`src/rtl/multicycle_control.sv`:
```
`timescale 1ns/1ps
// Multi-cycle control sequencer for an RV32I datapath: one instruction spans 3-5 cycles,
// with ready-handshaked memories, sticky halt/illegal/bus-error flags and a retire counter.
module multicycle_control #(
    parameter int MEM_TIMEOUT = 15,
    parameter int COUNT_W     = 32
) (
    input  logic               clk,
    input  logic               reset,
    input  logic [6:0]         opcode,
    input  logic               zero,
    input  logic               mem_ready,
    output logic               imem_read,
    output logic               ir_write,
    output logic               dmem_read,
    output logic               dmem_write,
    output logic               pc_write,
    output logic               pc_src,
    output logic               alu_src,
    output logic [2:0]         alu_op,
    output logic               mem_to_reg,
    output logic               reg_write,
    output logic               halted,
    output logic               illegal,
    output logic               bus_err,
    output logic [3:0]         state,
    output logic [COUNT_W-1:0] instr_count
);

    localparam int WAIT_W = (MEM_TIMEOUT > 1) ? $clog2(MEM_TIMEOUT) : 1;

    localparam logic [6:0] OP_R      = 7'b0110011;
    localparam logic [6:0] OP_I      = 7'b0010011;
    localparam logic [6:0] OP_LOAD   = 7'b0000011;
    localparam logic [6:0] OP_STORE  = 7'b0100011;
    localparam logic [6:0] OP_BRANCH = 7'b1100011;
    localparam logic [6:0] OP_HALT   = 7'b0000000;

    typedef enum logic [3:0] {
        S_FETCH     = 4'd0,
        S_DECODE    = 4'd1,
        S_EXEC_ALU  = 4'd2,
        S_WB_ALU    = 4'd3,
        S_MEM_ADDR  = 4'd4,
        S_MEM_LOAD  = 4'd5,
        S_WB_LOAD   = 4'd6,
        S_MEM_STORE = 4'd7,
        S_BRANCH    = 4'd8,
        S_HALT      = 4'd9
    } state_t;

    state_t            state_q;
    logic [WAIT_W-1:0] wait_cnt;
    logic              is_imm;
    logic              is_store;
    logic              in_wait;
    logic              expired;

    // Instruction class is captured once in DECODE so later states never look at opcode.
    assign in_wait = (state_q == S_FETCH) || (state_q == S_MEM_LOAD) || (state_q == S_MEM_STORE);
    assign expired = (MEM_TIMEOUT != 0) && (wait_cnt == WAIT_W'(MEM_TIMEOUT - 1));
    assign state   = reset ? state_q : 4'd0;

    // NOTE: all state here uses non-blocking assignments so every register sees pre-edge values.
    always_ff @(posedge clk) begin
        if (!reset) begin
            state_q     <= S_FETCH;
            wait_cnt    <= '0;
            instr_count <= '0;
            halted      <= 1'b0;
            illegal     <= 1'b0;
            bus_err     <= 1'b0;
            is_imm      <= 1'b0;
            is_store    <= 1'b0;
        end else begin
            wait_cnt <= '0;
            if (pc_write)
                instr_count <= instr_count + COUNT_W'(1);

            if (in_wait && !mem_ready) begin
                if (expired) begin
                    state_q <= S_HALT;
                    halted  <= 1'b1;
                    bus_err <= 1'b1;
                end else begin
                    wait_cnt <= wait_cnt + WAIT_W'(1);
                end
            end else begin
                case (state_q)
                    S_FETCH:  state_q <= S_DECODE;
                    S_DECODE: begin
                        is_imm   <= (opcode == OP_I);
                        is_store <= (opcode == OP_STORE);
                        case (opcode)
                            OP_R, OP_I:        state_q <= S_EXEC_ALU;
                            OP_LOAD, OP_STORE: state_q <= S_MEM_ADDR;
                            OP_BRANCH:         state_q <= S_BRANCH;
                            OP_HALT: begin
                                state_q <= S_HALT;
                                halted  <= 1'b1;
                            end
                            default: begin
                                state_q <= S_HALT;
                                halted  <= 1'b1;
                                illegal <= 1'b1;
                            end
                        endcase
                    end
                    S_EXEC_ALU:  state_q <= S_WB_ALU;
                    S_WB_ALU:    state_q <= S_FETCH;
                    S_MEM_ADDR:  state_q <= is_store ? S_MEM_STORE : S_MEM_LOAD;
                    S_MEM_LOAD:  state_q <= S_WB_LOAD;
                    S_WB_LOAD:   state_q <= S_FETCH;
                    S_MEM_STORE: state_q <= S_FETCH;
                    S_BRANCH:    state_q <= S_FETCH;
                    default:     state_q <= S_HALT;
                endcase
            end
        end
    end

    // NOTE: every output gets a default first, so no path through the case can infer a latch.
    always_comb begin
        imem_read  = 1'b0;
        ir_write   = 1'b0;
        dmem_read  = 1'b0;
        dmem_write = 1'b0;
        pc_write   = 1'b0;
        pc_src     = 1'b0;
        alu_src    = 1'b0;
        alu_op     = 3'b000;
        mem_to_reg = 1'b0;
        reg_write  = 1'b0;
        case (state_q)
            S_FETCH: begin
                imem_read = 1'b1;
                ir_write  = mem_ready;
            end
            S_EXEC_ALU: begin
                alu_op  = is_imm ? 3'b011 : 3'b010;
                alu_src = is_imm;
            end
            S_WB_ALU: begin
                alu_op    = is_imm ? 3'b011 : 3'b010;
                alu_src   = is_imm;
                reg_write = 1'b1;
                pc_write  = 1'b1;
            end
            S_MEM_ADDR: alu_src = 1'b1;
            S_MEM_LOAD: begin
                dmem_read = 1'b1;
                alu_src   = 1'b1;
            end
            S_WB_LOAD: begin
                mem_to_reg = 1'b1;
                reg_write  = 1'b1;
                pc_write   = 1'b1;
                alu_src    = 1'b1;
            end
            S_MEM_STORE: begin
                dmem_write = 1'b1;
                alu_src    = 1'b1;
                pc_write   = mem_ready;
            end
            S_BRANCH: begin
                alu_op   = 3'b001;
                pc_write = 1'b1;
                pc_src   = zero;
            end
            default: ;
        endcase

        // Holding reset low silences the datapath immediately, even mid-instruction.
        if (!reset) begin
            imem_read  = 1'b0;
            ir_write   = 1'b0;
            dmem_read  = 1'b0;
            dmem_write = 1'b0;
            pc_write   = 1'b0;
            pc_src     = 1'b0;
            alu_src    = 1'b0;
            alu_op     = 3'b000;
            mem_to_reg = 1'b0;
            reg_write  = 1'b0;
        end
    end

endmodule

```
`config.mk`:
```
export PLATFORM = ihp-sg13g2
export DESIGN_NAME = multicycle_control
export DESIGN_NICKNAME = d
export VERILOG_FILES = /design/src/rtl/multicycle_control.sv
export SDC_FILE = /design/constraint.sdc
export NUM_CORES = 1
export LEC_CHECK = 0
export BUFFER_PORTS_ARGS = -buffer_cell sg13g2_buf_2
export CELL_PAD_IN_SITES_DETAIL_PLACEMENT = 2
export CELL_PAD_IN_SITES_GLOBAL_PLACEMENT = 2
export CORE_ASPECT_RATIO = 1.4
export CORE_UTILIZATION = 35
export CTS_BUF_LIST = sg13g2_buf_16
export DETAILED_ROUTE_END_ITERATION = 10
export PLACE_DENSITY_LB_ADDON = 0.3
export SYNTH_ARGS = -nofsm -noshare
export SYNTH_HDL_FRONTEND = slang
export SYNTH_SLANG_ARGS = --single-unit
export TNS_END_PERCENT = 100
```
`constraint.sdc`:
```
create_clock -name clk -period 1.5 [get_ports clk]
set_input_delay 0.075 -clock clk [delete_from_list [all_inputs] [get_ports clk]]
set_output_delay 0.075 -clock clk [all_outputs]
set_load 0.005 [all_outputs]
```
==> flow_summary.json <==
{
  "outcome": "completed",
  "hpwl_mm": 9.17,
  "endpoint": "instr_count[29]",
  "setup_viol": 0,
  "yosys_warnings": 1,
  "cts_root_buffer": "buf_16",
  "grt_antenna_before_repair": 0,
  "cts_max_path_buffers": 2,
  "critPathCaptureType": "flop",
  "tns_ns": 0,
  "worst_pin_slew_ns": 0.293,
  "syn_area_um2": 4810,
  "maxCapViolations": 0,
  "cellLeakagePower_uw": 0.464,
  "critPathLaunch": "instr_count[6]",
  "clk_latency_ns": 0.16,
  "timing.rr.end": "instr_count[29]",
  "skew_ns": 0.00450,
  "fp.dieW_um": 134,
  "cts-htree-levels": 3,
  "period_needed_ns": 1.38,
  "metal4_usage_pct": 0.0781,
  "ys_ff_latch": 45,
  "yosys.cell_types.count": 31,
  "grt_max_degree": 9,
  "worst_setup_path_start_kind": "flop",
  "synth-main-ff-cell": "dfrbpq_1",
  "fill_cells": 912,
  "final_max_slew_viol_count": 0,
  "drt_iter0_drc": 113,
  "drc": 0,
  "io-pin-count": 62,
  "die-area_um2": 23300,
  "nNetsFinal": 456,
  "grt_usage_pct": 7.09,
  "synth_area_leader_cell": "dfrbpq_1",
  "metal2_usage_pct": 20.3,
  "vias": 2599,
  "gr-total-overflow": 0,
  "area_delta_synth_final_pct": 28.1,
  "rsz0062_at_grt": "no",
  "hold_viol": 0,
  "core-area_um2": 13400,
  "clk_pin_slew_ns": 0.02,
  "max-vdd-ir-drop_v": 0.00646,
  "synth.area.top_cells": "dfrbpq_1 46%, a21oi_1 6.0%, nor2_1 5.7%",
  "slew_headroom_pct": 88.3,
  "antenna_cells": 0,
  "post_drt_wl_per_cell_um": 26.3,
  "die_h_um": 174,
  "metal3_usage_pct": 9.14,
  "port_buffers": 60,
  "place_ws_ns": 0.127,
  "cts_tree": "done",
  "place_inst": 432,
  "critical_path_required_ns": 1.53,
  "stdcell_count": 446,
  "clock_sinks": 45,
  "placed_cell_area_um2": 5720,
  "reg2reg_slack_ns": 0.12,
  "critical_path_class": "reg -> reg",
  "routed_wl_mm": 11.7,
  "fin_crit_sh_pct": 92.0,
  "drv_fanout": 0,
  "grt_pass1_vias": 2695,
  "regToRegStartpoint": "instr_count[6]",
  "min_path_type": "in -> reg",
  "powerDensity_nw_per_um2": 577,
  "synth_top_area_share_pct": 45.8,
  "drtAntennaViolNets": 0,
  "cts.hold.buffers_added": 0,
  "first_pass_iters": 4,
  "initial_core_util_pct": 35.9,
  "cts-buffers-inserted": 9,
  "grt_first_pass_wirelength_mm": 18.5,
  "viasPerCell": 5.83,
  "design_area_um2": 6160,
  "reg2reg_depth": 7,
  "num_tap_cells": 0,
  "seqCellArea_um2": 2200,
  "crit_path_max_fanout": 7,
  "synthCells": 320,
  "multi_input_area_um2": 2350,
  "seq_area_frac_synth_pct": 45.8,
  "routabilityCongestion": 0.527,
  "busiest_layer": "Metal2",
  "fin_ws_ns": 0.120,
  "drive_gt1_share_pct": 16.6,
  "timing.fmax_ghz": 0.725,
  "rows": 36,
  "crit_arrival_ns": 1.40,
  "syn_avg_cell_area_um2": 15.0
}
## placed cells by master, fill, tap and decap left out, types with 8 or more instances in the layout
| master | n |
|---|---|
| dfrbpq_1 | 45 |
| buf_16 | 9 |
| inv_1 | 19 |
| and2_1 | 15 |
| nor2_1 | 38 |
| nand4_1 | 12 |
| buf_2 | 63 |
| a21oi_1 | 32 |
| nand3_1 | 12 |
| nand2_1 | 23 |
| or3_1 | 16 |
| tiehi | 45 |
| o21ai_1 | 24 |
| nor3_1 | 9 |
| xnor2_1 | 8 |
| buf_1 | 26 |
## how the worst min path moves through the flow
| stage | slack [ns] | start | cells after the start | to |
|---|---|---|---|---|
| 2_1_floorplan | 0.19 | opcode[5] | 2 | is_store |
| 3_3_place_gp | 0.28 | illegal | 2 | illegal |
| 3_5_place_dp | 0.28 | illegal | 2 | illegal |
| 4_1_cts | 0.11 | opcode[5] | 3 | is_store |
| 5_1_grt | 0.13 | opcode[5] | 3 | is_store |
| 6_report | 0.13 | opcode[5] | 3 | is_store |
## power by group
group / switching (uW) / internal, uW
Combinational: 306 / 202
Sequential: 55.0 / 1730
Clock: 384 / 877
Total: 745 / 2810
## cell type report
cell class / instances / area share [%]
multi-input cells: 238 / 38.2
flip-flops and latches: 45 / 35.8
repair buffers: 89 / 12.3
clock buffers: 9 / 6.62
tie cells: 46 / 5.42
inverters: 16 / 1.41
clock inverters: 3 / 0.265
## synthesized netlist by cell type, types with 3 or more instances
master	number
o21ai_1	24
nand4_1	12
inv_1	16
nand2b_1	4
a221oi_1	3
mux2_1	6
buf_1	12
or3_1	16
and2_1	15
nor4_1	6
and4_1	4
nand3_1	12
a21oi_1	32
a22oi_1	3
dfrbpq_1	45
and3_1	6
buf_2	7
nor2b_1	5
xnor2_1	8
nor2_1	38
nor3_1	9
or2_1	3
nand2_1	23
## routing by layer
layer   vias to the layer above  routed length [um]
Metal1                     1363                   -
Metal2                     1189                7050
Metal3                       47                4380
Metal4                        0                 302
Metal5                        -                   0
## flip-flops by register name, summed over array words and instances, names as in the netlist
register,cells
instr_count,32
state_q,4
wait_cnt,4
bus_err,1
halted,1
illegal,1
is_imm,1
is_store,1
## per-stage QoR
| stage | hold WS, ns | power, uW | util [%] |
|---|---|---|---|
| floorplan | 0.191 | 2110 | - |
| global route | 0.132 | 3710 | 46.0 |
| finish | 0.125 | 3560 | 46.0 |
| CTS | 0.113 | 3590 | 45.9 |
| global placement | 0.277 | 2300 | 42.7 |
| detailed placement | 0.279 | 2310 | 42.7 |
## critical path, stage by stage, from the launching register on
cell and delay, ns:
dfrbpq_1 0.25, nand4_1 0.12, buf_2 0.11, nor4_2 0.15, buf_1 0.17, nand4_1 0.16
or3_1 0.17, a21oi_1 0.10
## what timing repair did
action,CTS,global route
resized for setup,0,0
hold endpoints to repair,0,0
setup buffers,0,2
setup endpoints to repair,0,1
## logic make-up after synthesis
kind of cell / count (synthesis) / synth area share [%]
AND/OR/NAND/NOR: 159 / 31.3
XOR/XNOR: 9 / 2.72
other: 2 / 0.302
AO/OA/AOI/OAI: 64 / 12.7
buffers and inverters: 35 / 4.94
multiplexers: 6 / 2.26
flip-flops: 45 / 45.8
No activity file was read; power rests on OpenSTA's default activity.
